This design was run with modified .lib files in place of the original ASAP7 PDK's. Gate delays, capacitances and power were changed (see the excerpt below), so these are not the results of the original ASAP7. The PDK's .lef, .gds and wire RC files are unchanged.

--- src/rtl/uart_pkg.sv ---
// rtl/uart_pkg.sv - shared UART state encoding and 8N1 frame constants
package uart_pkg;

  // Line-side frame phases, shared by the transmit and receive sides
  typedef enum logic [1:0] {
    IDLE  = 2'd0,
    START = 2'd1,
    DATA  = 2'd2,
    STOP  = 2'd3
  } uart_state_e;

  localparam int DATA_BITS = 8;
  localparam int STOP_BITS = 1;

  // Clock cycles per bit
  localparam logic [13:0] KBAUD_DEFAULT = 14'd10416;

  // Total clock cycles in one frame for a given bit period
  function automatic int frame_cycles(input int kbaud);
    return kbaud * (1 + DATA_BITS + STOP_BITS);
  endfunction

endpackage

--- src/rtl/uart_tx_fifo.sv ---
// rtl/uart_tx_fifo.sv - transmit byte queue with registered pointers
module uart_tx_fifo #(
  parameter int DEPTH = 4,
  parameter int WIDTH = 8
) (
  input  logic             clk,
  input  logic             rst,
  input  logic             push,
  input  logic [WIDTH-1:0] push_data,
  input  logic             pop,
  output logic [WIDTH-1:0] pop_data,
  output logic             full,
  output logic             empty
);

  localparam int AW = $clog2(DEPTH);

  logic [WIDTH-1:0] mem [DEPTH];
  logic [AW:0]      wr_ptr;
  logic [AW:0]      rd_ptr;
  logic             do_push;
  logic             do_pop;

  // The extra pointer bit separates "full" from "empty" when the indices match
  assign empty    = (wr_ptr == rd_ptr);
  assign full     = (wr_ptr[AW] != rd_ptr[AW]) && (wr_ptr[AW-1:0] == rd_ptr[AW-1:0]);
  assign do_push  = push && !full;
  assign do_pop   = pop && !empty;
  assign pop_data = mem[rd_ptr[AW-1:0]];

  // Pointer update; a push into a full queue is dropped, a pop from empty ignored
  always_ff @(posedge clk) begin
    if (rst) begin
      wr_ptr <= '0;
      rd_ptr <= '0;
    end else begin
      if (do_push) wr_ptr <= wr_ptr + {{AW{1'b0}}, 1'b1};
      if (do_pop)  rd_ptr <= rd_ptr + {{AW{1'b0}}, 1'b1};
    end
  end

  // Storage array, written only on an accepted push
  always_ff @(posedge clk) begin
    if (do_push) mem[wr_ptr[AW-1:0]] <= push_data;
  end

endmodule

--- src/rtl/uart_tx.sv ---
// rtl/uart_tx.sv - queued 8N1 UART transmitter
module uart_tx
  import uart_pkg::*;
#(
  parameter logic [13:0] KBAUD      = KBAUD_DEFAULT,
  parameter int          FIFO_DEPTH = 4
) (
  input  logic       clk,
  input  logic       rst,
  input  logic [7:0] in_data,
  input  logic       in_valid,
  output logic       in_ready,
  output logic       out_tx,
  output logic       Tx_done,
  output logic       busy
);

  localparam int            CW       = (KBAUD > 14'd1) ? $clog2(KBAUD) : 1;
  localparam logic [CW-1:0] CNT_LAST = CW'(KBAUD - 14'd1);
  localparam logic [2:0]    LAST_BIT = 3'(DATA_BITS - 1);

  uart_state_e   state;
  logic [CW-1:0] baud_cnt;
  logic [2:0]    bit_idx;
  logic [7:0]    shreg;
  logic          bit_end;

  logic          fifo_pop;
  logic [7:0]    fifo_rdata;
  logic          fifo_full;
  logic          fifo_empty;

  uart_tx_fifo #(
    .DEPTH (FIFO_DEPTH),
    .WIDTH (8)
  ) u_fifo (
    .clk       (clk),
    .rst       (rst),
    .push      (in_valid),
    .push_data (in_data),
    .pop       (fifo_pop),
    .pop_data  (fifo_rdata),
    .full      (fifo_full),
    .empty     (fifo_empty)
  );

  assign bit_end  = (baud_cnt == CNT_LAST);
  assign in_ready = !fifo_full;

  // Pop when leaving IDLE, or at the last stop-bit cycle to chain the next frame
  assign fifo_pop = !fifo_empty && ((state == IDLE) || ((state == STOP) && bit_end));

  // Tx_done marks the stop bit still on the line after the FSM has moved on
  assign busy = (state != IDLE) || !fifo_empty || Tx_done;

  // Frame sequencer; out_tx is registered from the state, so the line lags the FSM by one cycle
  always_ff @(posedge clk) begin
    if (rst) begin
      state    <= IDLE;
      baud_cnt <= '0;
      bit_idx  <= '0;
      shreg    <= '0;
      out_tx   <= 1'b1;
      Tx_done  <= 1'b0;
    end else begin
      Tx_done <= 1'b0;
      case (state)
        IDLE: begin
          out_tx   <= 1'b1;
          baud_cnt <= '0;
          bit_idx  <= '0;
          if (fifo_pop) begin
            shreg <= fifo_rdata;
            state <= START;
          end
        end
        START: begin
          out_tx <= 1'b0;
          if (bit_end) begin
            baud_cnt <= '0;
            bit_idx  <= '0;
            state    <= DATA;
          end else begin
            baud_cnt <= baud_cnt + CW'(1);
          end
        end
        DATA: begin
          out_tx <= shreg[bit_idx];
          if (bit_end) begin
            baud_cnt <= '0;
            bit_idx  <= bit_idx + 3'd1;
            if (bit_idx == LAST_BIT) state <= STOP;
          end else begin
            baud_cnt <= baud_cnt + CW'(1);
          end
        end
        STOP: begin
          out_tx <= 1'b1;
          if (bit_end) begin
            Tx_done  <= 1'b1;
            baud_cnt <= '0;
            if (fifo_pop) begin
              shreg <= fifo_rdata;
              state <= START;
            end else begin
              state <= IDLE;
            end
          end else begin
            baud_cnt <= baud_cnt + CW'(1);
          end
        end
        default: state <= IDLE;
      endcase
    end
  end

endmodule

--- config.mk ---
export PLATFORM = asap7
export DESIGN_NAME = uart_tx
export DESIGN_NICKNAME = d
export VERILOG_FILES = /design/src/rtl/uart_pkg.sv /design/src/rtl/uart_tx_fifo.sv /design/src/rtl/uart_tx.sv
export SDC_FILE = /design/constraint.sdc
export NUM_CORES = 1
export LEC_CHECK = 0
export ABC_AREA = 1
export BC_NLDM_LIB_FILES = /design/modified/asap7sc7p5t_AO_RVT_FF_nldm_211120.lib /design/modified/asap7sc7p5t_INVBUF_RVT_FF_nldm_220122.lib /design/modified/asap7sc7p5t_OA_RVT_FF_nldm_211120.lib /design/modified/asap7sc7p5t_SIMPLE_RVT_FF_nldm_211120.lib /design/modified/asap7sc7p5t_SEQ_RVT_FF_nldm_220123.lib
export BUFFER_PORTS_ARGS = -buffer_cell BUFx4_ASAP7_75t_R
export CAP_MARGIN = 40
export CORE_AREA = 1 1 11.8 12
export CORNER = BC
export DETAILED_ROUTE_END_ITERATION = 7
export DIE_AREA = 0 0 12.8 13
export GPL_ROUTABILITY_DRIVEN = 1
export GPL_TIMING_DRIVEN = 0
export MAX_ROUTING_LAYER = M5
export PLACE_DENSITY = 0.73
export SLEW_MARGIN = 0
export SYNTH_ARGS = -nofsm -noshare
export SYNTH_HDL_FRONTEND = slang
export SYNTH_SLANG_ARGS = --single-unit
--- constraint.sdc ---
# times in ps, capacitances in fF
create_clock -name clk -period 260 [get_ports clk]
set_input_delay 52 -clock clk [delete_from_list [all_inputs] [get_ports clk]]
set_output_delay 52 -clock clk [all_outputs]
set_load 1 [all_outputs]
--- asap7_excerpts/config.mk ---
# From asap7/config.mk (excerpt)
# A value set with ?= is a default, which the design's own settings replace.
export DONT_USE_CELLS          = *x1p*_ASAP7* *xp*_ASAP7*
export DONT_USE_CELLS          += SDF* ICG*
export MIN_ROUTING_LAYER       ?= M2
export MIN_CLK_ROUTING_LAYER   ?= M4
export MAX_ROUTING_LAYER       ?= M7
--- asap7_excerpts/tech.lef ---
# From asap7/lef/asap7_tech_1x_201209.lef (excerpt)
LAYER M1
  TYPE ROUTING ;
  DIRECTION VERTICAL ;
  PITCH 0.036 ;
  WIDTH 0.018 ;
END M1
LAYER M2
  TYPE ROUTING ;
  DIRECTION HORIZONTAL ;
  WIDTH 0.018 ;
  PITCH 0.045 0.036 ;
END M2
LAYER M3
  TYPE ROUTING ;
  DIRECTION VERTICAL ;
  PITCH 0.036 ;
  WIDTH 0.018 ;
END M3
LAYER M4
  TYPE ROUTING ;
  DIRECTION HORIZONTAL ;
  PITCH 0.048 ;
  WIDTH 0.024 ;
END M4
LAYER M5
  TYPE ROUTING ;
  DIRECTION VERTICAL ;
  PITCH 0.048 ;
  WIDTH 0.024 ;
END M5
LAYER M6
  TYPE ROUTING ;
  DIRECTION HORIZONTAL ;
  PITCH 0.064 ;
  WIDTH 0.032 ;
END M6
LAYER M7
  TYPE ROUTING ;
  DIRECTION VERTICAL ;
  PITCH 0.064 ;
  WIDTH 0.032 ;
  TYPE ROUTING ;
  DIRECTION VERTICAL ;
END M7
# From asap7/lef/asap7sc7p5t_28_R_1x_220121a.lef (excerpt)
SITE asap7sc7p5t
  CLASS CORE ;
  SIZE 0.054 BY 0.270 ;
END asap7sc7p5t
--- asap7_excerpts/setRC.tcl ---
# From asap7/setRC.tcl (excerpt)
# Resistance in kohm and capacitance in fF, per um of wire. Final timing uses extracted values instead.
set_layer_rc -layer M2 -resistance 4.62311E-02 -capacitance 1.84542E-01
set_layer_rc -layer M3 -resistance 3.63251E-02 -capacitance 1.53955E-01
set_layer_rc -layer M4 -resistance 2.03083E-02 -capacitance 1.89434E-01
set_layer_rc -layer M5 -resistance 1.93005E-02 -capacitance 1.71593E-01
set_layer_rc -layer M6 -resistance 1.18619E-02 -capacitance 1.76146E-01
set_layer_rc -layer M7 -resistance 1.25311E-02 -capacitance 1.47030E-01
set_wire_rc -signal -resistance 3.23151E-02 -capacitance 1.73323E-01
set_wire_rc -clock -resistance 5.13971E-02 -capacitance 1.44549E-01
--- asap7_excerpts/modified/cells.lib ---
/* modified .lib: these are not the original PDK's values */
/* An excerpt, not the whole library; the values are the modified ones that the flow read. Cells:
   for some kinds of gate, the type with the most total area after synthesis. It also covers part of
   the worst setup path after layout. Delay tables are given for some arcs of that path, cut to the
   rows and columns near its slews and loads. The other tables are samples, cut to their first index
   points. All files have the units and conditions of the first. Other cells, attributes and tables
   are omitted. */
/* /design/modified/asap7sc7p5t_AO_RVT_FF_nldm_211120.lib (modified) */
library (asap7sc7p5t_AO_RVT_FF_nldm_211120) {
  delay_model : table_lookup;
  capacitive_load_unit (1,ff);
  leakage_power_unit : "1pW";
  time_unit : "1ps";
  voltage_unit : "1V";
  nom_voltage : 0.77;
  lu_table_template (delay_template_7x7_x1) {
    variable_1 : input_net_transition;
    variable_2 : total_output_net_capacitance;
  }
  power_lut_template (power_template_7x7_x1) {
    variable_1 : input_transition_time;
    variable_2 : total_output_net_capacitance;
  }
  cell (AO21x1_ASAP7_75t_R) {
    area : 0.08748;
    leakage_power () {
      value : 78.7345;
    }
    pin (Y) {
      direction : output;
      function : "(A1 * A2) + (B)";
      timing () {
        related_pin : "A1";
        timing_sense : positive_unate;
        timing_type : combinational;
        cell_rise (delay_template_7x7_x1) {
          index_1 ("5, 10");
          index_2 ("0.72, 1.44, 2.88");
          values ( \
            "13.1669, 15.5959, 19.9466", \
            "14.1044, 16.5374, 20.8823" \
          );
        }
      }
      internal_power () {
        related_pin : "B";
        when : "(!A1 * !A2)";
        rise_power (power_template_7x7_x1) {
          index_1 ("5, 10, 20");
          index_2 ("0.72, 1.44");
          values ( \
            "0.0734922, 0.0769496", \
            "0.0699634, 0.0728084", \
            "0.0678972, 0.0704761" \
          );
        }
      }
    }
    pin (A1) {
      direction : input;
      capacitance : 0.638608;
    }
    pin (A2) {
      direction : input;
      capacitance : 0.653198;
    }
    pin (B) {
      direction : input;
      capacitance : 0.653497;
    }
  }
}
/* /design/modified/asap7sc7p5t_INVBUF_RVT_FF_nldm_220122.lib (modified) */
library (asap7sc7p5t_INVBUF_RVT_FF_nldm_211120) {
  lu_table_template (delay_template_7x7_x1) {
    variable_1 : input_net_transition;
    variable_2 : total_output_net_capacitance;
  }
  cell (BUFx4_ASAP7_75t_R) {
    area : 0.10206;
    pin (Y) {
      direction : output;
      function : "A";
      timing () {
        related_pin : "A";
        timing_sense : positive_unate;
        timing_type : combinational;
        cell_fall (delay_template_7x7_x1) {
          index_1 ("5, 10");
          index_2 ("2.88, 5.76");
          values ( \
            "18.7578, 21.2973", \
            "20.2484, 22.8344" \
          );
        }
      }
    }
    pin (A) {
      direction : input;
      capacitance : 0.558687;
    }
  }
  cell (BUFx6f_ASAP7_75t_R) {
    area : 0.1458;
    leakage_power () {
      value : 263.539;
    }
    pin (Y) {
      direction : output;
      function : "A";
    }
    pin (A) {
      direction : input;
      capacitance : 1.27983;
    }
  }
  cell (INVx1_ASAP7_75t_R) {
    area : 0.04374;
    leakage_power () {
      value : 54.7952;
    }
    pin (Y) {
      direction : output;
      function : "!A";
      timing () {
        related_pin : "A";
        timing_sense : negative_unate;
        timing_type : combinational;
        cell_rise (delay_template_7x7_x1) {
          index_1 ("5, 10");
          index_2 ("0.72, 1.44, 2.88");
          values ( \
            "4.32437, 5.96865, 9.18842", \
            "5.55498, 7.36882, 10.5741" \
          );
        }
      }
    }
    pin (A) {
      direction : input;
      capacitance : 0.60167;
    }
  }
}
/* /design/modified/asap7sc7p5t_OA_RVT_FF_nldm_211120.lib (modified) */
library (asap7sc7p5t_OA_RVT_FF_nldm_211120) {
  lu_table_template (delay_template_7x7_x1) {
    variable_1 : input_net_transition;
    variable_2 : total_output_net_capacitance;
  }
  cell (OA21x2_ASAP7_75t_R) {
    area : 0.10206;
    leakage_power () {
      value : 168.118;
    }
    pin (Y) {
      direction : output;
      function : "(A1 * B) + (A2 * B)";
      timing () {
        related_pin : "A1";
        timing_sense : positive_unate;
        timing_type : combinational;
        cell_rise (delay_template_7x7_x1) {
          index_1 ("5, 10, 20");
          index_2 ("1.44, 2.88");
          values ( \
            "13.4131, 15.5833", \
            "14.6664, 16.8371", \
            "17.0694, 19.2177" \
          );
        }
      }
    }
    pin (A1) {
      direction : input;
      capacitance : 0.537971;
    }
    pin (A2) {
      direction : input;
      capacitance : 0.564186;
    }
    pin (B) {
      direction : input;
      capacitance : 0.553599;
    }
  }
}
/* /design/modified/asap7sc7p5t_SIMPLE_RVT_FF_nldm_211120.lib (modified) */
library (asap7sc7p5t_SIMPLE_RVT_FF_nldm_250407) {
  lu_table_template (delay_template_7x7) {
    variable_1 : input_net_transition;
    variable_2 : total_output_net_capacitance;
  }
  power_lut_template (power_template_7x7) {
    variable_1 : input_transition_time;
    variable_2 : total_output_net_capacitance;
  }
  cell (AND2x2_ASAP7_75t_R) {
    area : 0.08748;
    cell_leakage_power : 135.256;
    leakage_power () {
      value : 135.256;
    }
    pin (Y) {
      direction : output;
      function : "(A * B)";
      timing () {
        related_pin : "A";
        timing_sense : positive_unate;
        timing_type : combinational;
        cell_rise (delay_template_7x7) {
          index_1 ("5, 10, 20");
          index_2 ("1.44, 2.88, 5.76");
          values ( \
            "13.9268, 16.3115, 20.4251", \
            "14.8564, 17.2388, 21.347", \
            "16.5154, 18.9104, 23.0308" \
          );
        }
      }
    }
    pin (A) {
      direction : input;
      capacitance : 0.571182;
    }
    pin (B) {
      direction : input;
      capacitance : 0.582781;
    }
  }
  cell (NAND2x1_ASAP7_75t_R) {
    area : 0.08748;
    cell_leakage_power : 105.883;
    leakage_power () {
      value : 105.883;
    }
    pin (Y) {
      direction : output;
      function : "(!A) + (!B)";
      internal_power () {
        related_pin : "B";
        rise_power (power_template_7x7) {
          index_1 ("5, 10, 20");
          index_2 ("0.72, 1.44, 2.88");
          values ( \
            "0.256402, 0.28033, 0.302224", \
            "0.233854, 0.254614, 0.278761", \
            "0.225882, 0.238302, 0.254964" \
          );
        }
      }
    }
    pin (A) {
      direction : input;
      capacitance : 1.03582;
    }
    pin (B) {
      direction : input;
      capacitance : 1.03733;
    }
  }
  cell (NAND2x2_ASAP7_75t_R) {
    area : 0.1458;
    pin (Y) {
      direction : output;
      function : "(!A) + (!B)";
      timing () {
        related_pin : "A";
        timing_sense : negative_unate;
        timing_type : combinational;
        cell_fall (delay_template_7x7) {
          index_1 ("10, 20, 40");
          index_2 ("1.44, 2.88");
          values ( \
            "6.47203, 8.15721", \
            "7.55502, 9.50071", \
            "8.84472, 11.3247" \
          );
        }
      }
    }
    pin (A) {
      direction : input;
      capacitance : 2.01513;
    }
    pin (B) {
      direction : input;
      capacitance : 2.13289;
    }
  }
  cell (NOR2x1_ASAP7_75t_R) {
    area : 0.08748;
    cell_leakage_power : 46.7904;
    leakage_power () {
      value : 46.7904;
    }
    pin (Y) {
      direction : output;
      function : "(!A * !B)";
      timing () {
        related_pin : "A";
        timing_sense : negative_unate;
        timing_type : combinational;
        cell_rise (delay_template_7x7) {
          index_1 ("5, 10");
          index_2 ("0.72, 1.44, 2.88");
          values ( \
            "8.71783, 11.145, 15.8923", \
            "10.2837, 12.7884, 17.5594" \
          );
        }
      }
    }
    pin (A) {
      direction : input;
      capacitance : 1.29643;
    }
    pin (B) {
      direction : input;
      capacitance : 1.31399;
    }
  }
  cell (OR2x2_ASAP7_75t_R) {
    area : 0.08748;
    cell_leakage_power : 110.003;
    leakage_power () {
      value : 110.003;
    }
    pin (Y) {
      direction : output;
      function : "(A) + (B)";
    }
    pin (A) {
      direction : input;
      capacitance : 0.470778;
    }
    pin (B) {
      direction : input;
      capacitance : 0.469074;
    }
  }
  cell (OR2x4_ASAP7_75t_R) {
    area : 0.11664;
    pin (Y) {
      direction : output;
      function : "(A) + (B)";
      timing () {
        related_pin : "B";
        timing_sense : positive_unate;
        timing_type : combinational;
        cell_fall (delay_template_7x7) {
          index_1 ("10, 20");
          index_2 ("2.88, 5.76");
          values ( \
            "35.1396, 39.2743", \
            "39.6717, 43.794" \
          );
        }
      }
    }
    pin (A) {
      direction : input;
      capacitance : 0.469873;
    }
    pin (B) {
      direction : input;
      capacitance : 0.468977;
    }
  }
  cell (XNOR2x2_ASAP7_75t_R) {
    area : 0.16038;
    cell_leakage_power : 180.607;
    leakage_power () {
      value : 180.607;
    }
    pin (Y) {
      direction : output;
      function : "(A * B) + (!A * !B)";
      timing () {
        related_pin : "B";
        timing_sense : non_unate;
        timing_type : combinational;
        cell_rise (delay_template_7x7) {
          index_1 ("20, 40, 80");
          index_2 ("1.44, 2.88");
          values ( \
            "20.4811, 22.3835", \
            "23.5066, 25.4108", \
            "27.8756, 29.7897" \
          );
        }
      }
    }
    pin (A) {
      direction : input;
      capacitance : 0.865792;
    }
    pin (B) {
      direction : input;
      capacitance : 0.811472;
    }
  }
}
/* /design/modified/asap7sc7p5t_SEQ_RVT_FF_nldm_220123.lib (modified) */
library (asap7sc7p5t_SEQ_RVT_FF_nldm_220123) {
  lu_table_template (delay_template_7x7) {
    variable_1 : input_net_transition;
    variable_2 : total_output_net_capacitance;
  }
  power_lut_template (passive_power_template_7x1) {
    variable_1 : input_transition_time;
  }
  cell (DFFHQNx1_ASAP7_75t_R) {
    area : 0.2916;
    leakage_power () {
      value : 215.498;
    }
    pin (QN) {
      direction : output;
      function : "IQN";
      timing () {
        related_pin : "CLK";
        timing_sense : non_unate;
        timing_type : rising_edge;
        cell_rise (delay_template_7x7) {
          index_1 ("10, 20, 40");
          index_2 ("2.88, 5.76");
          values ( \
            "44.9536, 54.2735", \
            "47.6041, 56.9046", \
            "51.3883, 60.6877" \
          );
        }
      }
    }
    pin (CLK) {
      direction : input;
      capacitance : 0.51679;
      internal_power () {
        when : "(!D * !QN)";
        fall_power (passive_power_template_7x1) {
          index_1 ("5, 10");
          values ( \
            "0.562052, 0.557515" \
          );
        }
      }
    }
    pin (D) {
      direction : input;
      capacitance : 0.615136;
    }
    ff (IQN,IQNN) {
      clocked_on : "CLK";
      next_state : "!D";
    }
  }
}
# results with the modified .lib
After elaboration in Yosys (flattened, before gate mapping). Memory sizes are Yosys's and may differ from the RTL's. A register that Yosys moved wholly into a read port is not among the register bits. Cells that the tools add are included. Widths: inputs -> output; s select.

Add/sub/neg operators: 4. $lt $le $gt $ge: 1. Equal/unequal tests: 13. Bitwise logic cells: 1. Reduce and logical (&&, ||, !) cells: 20. Multiplexer cells: 23.

Operators by type and width (number): $pmux 14 s2 (1); $mux 8 (2); $pmux 8 s2 (1); $add 14x1->14 const B (1); $eq 14x14->1 const B (1); $mux 14 (1); $mux 2 (7); $add 3x1->3 const B (3); $pmux 3 s3 (1); $ne 2x2->1 const B (4); $pmux 2 s4 (1); $mux 3 (2); $logic_and 1x1->1 (5); $mux 1 (5); $reduce_and 5->1 (1); $eq 2x2->1 const B (2); $lt 3x4->1 const B (1); $reduce_bool 2->1 (2); $reduce_or 2->1 (2); $bmux 1 s3 (1); $eq 3x3->1 (1); $eq 3x3->1 const B (1); $logic_or 1x1->1 (3); $pmux 1 s3 (1); 11 further kinds (12).

RAM bits: 32. Register bits: 35. Word-level logic and storage cells: 71. Memories kept: 1. Output and inout port bits: 4.

Memory list: u_fifo.mem (words 4, bits a word 8, rd ports 1, clocked after memory_dff 1, write ports 1, line uart_tx_fifo.sv:18) `logic [WIDTH-1:0] mem [DEPTH];`.

Logic depth before layout (Yosys ltp).
Depth after elaboration: 7. Gate-level depth with buffers: 11. Gate-level depth less buffers: 9.

Hierarchy. A second synthesis with hierarchy kept.

Cell total of the unflattened synthesis: 464. Area, all modules: 55.302 µm².

Modules (own cells, without submodules): uart_tx_fifo (cells each 257, area an instance 30.458 µm², instances 1, sequential area each 11.664 µm²); uart_tx (cells each 207, area an instance 24.844 µm², instances 1, sequential area each 8.456 µm²).

Worst setup path before layout. No wires, ideal clock.

Path type: register to register. Start point: register baud_cnt[0]. End point: register baud_cnt[10]. Required time: 244.7 ps. Cell stages (with the launch flop): 9. Data arrival time: 183.9 ps. Slack: 60.9 ps. Cell sequence: DFFHQNx1 -> NOR2x2 -> AND2x2 -> NAND2x2 -> OAI21x1 -> BUFx6f -> NOR2x2 -> BUFx6f -> AND2x2.

Longest elaborated chain between the ends: 3. Elaborated cells between the ends (all ways): 4.

Ends and longest elaborated chain: start, declared (line uart_tx.sv:23) `logic [CW-1:0] baud_cnt;`; start signal, assigned (line uart_tx.sv:84) `baud_cnt <= baud_cnt + CW'(1);`; start signal, assigned (line uart_tx.sv:94) `baud_cnt <= baud_cnt + CW'(1);`; start signal, assigned (line uart_tx.sv:109) `baud_cnt <= baud_cnt + CW'(1);`; $add 14x1->14 or $eq 14x14->1 (tied branches); $mux 14 (*) (line uart_tx.sv:79, uart_tx.sv:89, uart_tx.sv:99); $pmux 14 s2 (*) (line uart_tx.sv:67) `case (state)`.

Every way passes the cells marked *; elsewhere a longest branch is shown, timed or not. A chain may end at the register's enable or synchronous reset.

Final worst setup path.
Start point: register u_fifo.wr_ptr[0]. End point: output port in_ready.

Longest elaborated chain between the ends: 3.

Ends and longest elaborated chain: start, declared (line uart_tx_fifo.sv:19) `logic [AW:0] wr_ptr;`; start signal, assigned (line uart_tx_fifo.sv:37) `if (do_push) wr_ptr <= wr_ptr + {{AW{1'b0}}, 1'b1};`; $eq 2x2->1 (line uart_tx_fifo.sv:26) `assign full = (wr_ptr[AW] != rd_ptr[AW]) && (wr_ptr[AW-1:0] == rd_ptr[AW-1:0]);`; $logic_and 1x1->1 (line uart_tx_fifo.sv:26); $logic_not 1->1 (line uart_tx.sv:48) `assign in_ready = !fifo_full;`; end, declared (line uart_tx.sv:12) `output logic in_ready,`.

No other way between the ends.

The excerpt's cells in the synthesized netlist.
Instances and area: DFFHQNx1 (number 69, area 20.120 µm²); NAND2x1 (number 68, area 5.949 µm²); AO21x1 (number 46, area 4.024 µm²); OA21x2 (number 32, area 3.266 µm²); INVx1 (number 58, area 2.537 µm²); NOR2x1 (number 21, area 1.837 µm²); AND2x2 (number 17, area 1.487 µm²); BUFx6f (number 6, area 0.875 µm²); NAND2x2 (number 6, area 0.875 µm²); XNOR2x2 (number 5, area 0.802 µm²); OR2x2 (number 3, area 0.262 µm²); OR2x4 (number 1, area 0.117 µm²); other types (12) (number 76, area 9.069 µm²); all cells (number 408, area 51.220 µm²).

Slew, load and delay along the final worst setup path. Loads are pin plus wire capacitance. Wire resistance can move a delay away from a plain table lookup.

Path type: register to output. Clock arrival at the launching flip-flop: 45.6 ps.

Arc by arc: DFFHQNx1 (arc CLK->QN, edges rise->rise, wire delay to the input 0.0 ps, slew at the input 16.8 ps, load 5.05 fF, arc delay 53.5 ps); XNOR2x2 (arc B->Y, edges rise->rise, wire delay to the input 0.4 ps, slew at the input 40.3 ps, load 2.85 fF, arc delay 25.3 ps); NAND2x2 (arc A->Y, edges rise->fall, wire delay to the input 0.2 ps, slew at the input 11.5 ps, load 2.63 fF, arc delay 8.0 ps); OR2x4 (arc B->Y, edges fall->fall, wire delay to the input 0.2 ps, slew at the input 10.3 ps, load 0.63 fF, arc delay 32.0 ps); BUFx2 (arc A->Y, edges fall->fall, wire delay to the input 0.0 ps, slew at the input 11.3 ps, load 1.67 fF, arc delay 15.6 ps); BUFx4 (arc A->Y, edges fall->fall, wire delay to the input 0.2 ps, slew at the input 7.6 ps, load 1.14 fF, arc delay 18.0 ps).

Data arrival time: 199.2 ps. Required time: 208.0 ps. Slack: 8.8 ps.

# results with the modified .lib
==> results.sh <==
export IMPL_postCtsSetupBuffers=0
export IMPL_crit_reg2reg_launch="baud_cnt[0]"
export IMPL_layout_drive_gt1_share=0.2723
export IMPL_htreeDepth=3
export IMPL_power_switching_mw=0.5032
export IMPL_routedWlPerCell_um=1.418
export IMPL_fin_cells=517
export IMPL_core_area_um2=116.1
export IMPL_avgSynthCellArea_um2=0.1255
export IMPL_critical_path_class="reg2out"
export IMPL_pwr_share_comb=0.395
export IMPL_grt_pass1_vias=3002
export IMPL_setup_viol=0
export IMPL_seqPwrFrac=0.383
export IMPL_use_m2=0.1354
export IMPL_required_ps=208
export IMPL_fin_tns_setup_ps=0
export IMPL_nFillCells=594
export IMPL_worst_hold_path_type="in2reg"
export IMPL_wl_m4_um=47
export IMPL_rsz0062_at_grt="false"
export IMPL_reg2reg_depth=8
export IMPL_clkTransAtPathRegs_ps=19
export IMPL_startpoint="u_fifo.wr_ptr[0]"
export IMPL_route_m3_wl_um=351
export IMPL_remaining_drc_errors=0
export IMPL_p_leak_nw=48.09
export IMPL_critPathMaxStageDelay_ps=54
export IMPL_dpl_hpwl_um=559
export IMPL_avgViaCountPerCell=5.888
export IMPL_fin_skew_ps=2.993
export IMPL_r2r_setup_slack_ps=51
export IMPL_gp_congestion=0.5388
export IMPL_final_period_utilization=0.9660
export IMPL_start_util=0.4413
export IMPL_layout_min_cycle_time_ps=251.2
export IMPL_num_vias=3044
export IMPL_hold_path_cell_count=2
export IMPL_rows=40
export IMPL_critPathCapture="in_ready"
export IMPL_cts_sinks=69
export IMPL_dieArea_um2=166.4
export IMPL_drv_cap=0
export IMPL_swShare=0.3851
export IMPL_ir_worst_vdd_v=0.008821
export IMPL_yosysWarningCount=1
export IMPL_cp_arrival_ps=199
export IMPL_overflow=0
export IMPL_grt_pass1_wl_mm=1.276
export IMPL_clkPwrFrac=0.222
export IMPL_hold_viol=0
export IMPL_syn_inst=408
export IMPL_dp_cells=501
export IMPL_worstMarginPinSlew_ps=62.95
export IMPL_hold_path_startpoint="in_data[6]"
export IMPL_ctsResizeCount=0
export IMPL_cp_slowest_cell="DFFHQNx1"
export IMPL_portBuffers=13
export IMPL_use_m4=0.02201
export IMPL_tritoncts="done"
export IMPL_clockBufferDepth=2
export IMPL_cellPowerDensity_nw_per_um2=22920
export IMPL_hold_buffers=0
export IMPL_status="completed"
export IMPL_gr_max_usage_layer="M2"
export IMPL_numCtsBuffers=9
export IMPL_syn_area_um2=51.22
export IMPL_drtAntennaViolNets=0
export IMPL_die_w_um=12.80
export IMPL_synth_fp_nets=419
export IMPL_ys_ff_latch=69
export IMPL_grt_max_degree=14
export IMPL_die_h_um=13
export IMPL_ys_seq_area_frac=0.3928
export IMPL_clk_latency_ps=47
export IMPL_yosysUniqueCellTypes=24
export IMPL_diodes=0
export IMPL_slew_violations=0
export IMPL_grt_use_total=0.07741
export IMPL_power_internal_mw=0.8034
export IMPL_io_pins=15
export IMPL_crit_path_start_kind="register"
export IMPL_wirelength_um=733
export IMPL_end_kind="output port"
export IMPL_nNetsFinal=443
export IMPL_fmax_ghz=3.982
export IMPL_r2r_end="baud_cnt[10]"
export IMPL_cp_cell_sequence="XNOR2x2 > NAND2x2 > OR2x4 > BUFx2 > BUFx4"
export IMPL_gr_usage_m3=0.1117
export IMPL_syn2layout_area_growth_pct=11.33
export IMPL_cts_root_buf="BUFx4"
export IMPL_initialDrtViolationCount=27
export IMPL_relSlewSlack=0.8033
export IMPL_first_pass_iters=3
export IMPL_worstPathMaxFanout=4
export IMPL_wl_m2_um=315
-- kinds of logic after synthesis --
| logic type | Yosys count | share of synthesized area |
|---|---|---|
| buffers and inverters | 75 | 0.08654 |
| xor gates and xnor gates | 10 | 0.03131 |
| AOI/OAI and AO/OA | 111 | 0.2175 |
| DFF | 69 | 0.3928 |
| and+or+nand+nor | 143 | 0.2718 |
-- cell usage in the layout, fill, tap and decap left out, types with 3 or more instances in the layout --
cell type	count
BUFx4	22
XNOR2x2	5
NOR2x1	21
AOI21x1	6
INVx1	58
OA21x2	32
BUFx6f	6
OR2x2	3
NOR2x2	4
AND3x1	8
INVx5	3
AO21x1	46
DFFHQNx1	69
NAND2x2	6
BUFx2	9
XOR2x2	5
AND2x2	17
NAND3x1	10
NAND2x1	68
AND4x1	4
OAI21x1	27
-- power groups by stage --
| stage | sequential (mW) | clock (mW) | combinational, mW |
|---|---|---|---|
| CTS | 0.501 | 0.295 | 0.520 |
| detailed placement | 0.513 | 0 | 0.519 |
| finish | 0.501 | 0.290 | 0.516 |
| global placement | 0.513 | 0 | 0.514 |
| global route | 0.506 | 0.307 | 0.546 |
| floorplan | 0.507 | 0 | 0.464 |
-- synth_stat cells --
| cell type | instances | area share |
|---|---|---|
| AND2x2 | 17 | 0.029 |
| AND3x1 | 8 | 0.014 |
| AND4x1 | 4 | 0.0080 |
| AO21x1 | 46 | 0.079 |
| AOI21x1 | 6 | 0.014 |
| BUFx12f | 1 | 0.0051 |
| BUFx2 | 8 | 0.011 |
| BUFx4f | 1 | 0.0023 |
| BUFx6f | 6 | 0.017 |
| DFFHQNx1 | 69 | 0.39 |
| INVx1 | 58 | 0.050 |
| INVx2 | 1 | 0.0011 |
| NAND2x1 | 68 | 0.12 |
| NAND2x2 | 6 | 0.017 |
| NAND3x1 | 10 | 0.031 |
| NOR2x1 | 21 | 0.036 |
| NOR2x2 | 4 | 0.011 |
| OA21x2 | 32 | 0.064 |
| OAI21x1 | 27 | 0.061 |
| OR2x2 | 3 | 0.0051 |
| OR2x4 | 1 | 0.0023 |
| OR4x1 | 1 | 0.0020 |
| XNOR2x2 | 5 | 0.016 |
| XOR2x2 | 5 | 0.016 |
-- per-layer routing --
layer | share of wire | vias up
M7 | 0 | -
M5 | 0.025 | 0
M6 | 0 | 0
M3 | 0.48 | 83
M4 | 0.064 | 18
M2 | 0.43 | 1604
M1 | - | 1339
-- through the flow --
step | setup WS, ps | util | instance area (µm²) | hold WS (ps) | power (mW)
after detailed placement | 46.22 | 0.4729 | 54.88 | 42.69 | 1.031
after floorplan | 60.86 | - | 51.22 | 41.74 | 0.9703
after CTS | 6.537 | 0.4913 | 57.02 | 20.80 | 1.317
after global placement | 48.57 | 0.4729 | 54.88 | 42.62 | 1.027
final | 8.846 | 0.4913 | 57.02 | 21.83 | 1.307
after global routing | 1.611 | 0.4913 | 57.02 | 18.53 | 1.359
-- state kept, by name, indices dropped and copies added, names as in the netlist, named ones only --
signal / flops
Tx_done: 1
baud_cnt: 14
bit_idx: 3
out_tx: 1
shreg: 8
state: 2
u_fifo.mem: 32
u_fifo.rd_ptr: 3
u_fifo.wr_ptr: 3
-- how the worst min path moves through the flow --
stage                        to  slack (ps)
4_1_cts        u_fifo.mem[0][2]          21
2_1_floorplan  u_fifo.mem[3][1]          42
3_3_place_gp   u_fifo.mem[3][2]          43
3_5_place_dp   u_fifo.mem[3][3]          43
6_report       u_fifo.mem[2][6]          22
5_1_grt        u_fifo.mem[2][6]          19
-- cell type report --
cell class                      instances  area [µm²]  share of cell area
Multi-Input combinational cell        264       26.67              0.4677
Sequential cell                        69       20.12              0.3529
Buffer                                 16       1.837             0.03222
Clock buffer                           11       1.429             0.02506
Timing Repair Buffer                   13       1.327             0.02327
Clock inverter                          5      0.7144             0.01253
Inverter                               59       2.595             0.04551
Tap cell                               80       2.333             0.04091
-- worst max-delay path, delay by kind of cell (launching register included) --
family,cells,cell delay (ps)
flip-flops,1,54
AND/OR/NAND/NOR,2,40
buffers and inverters,2,34
XOR/XNOR,1,25
(Power assumes the default switching activity.)
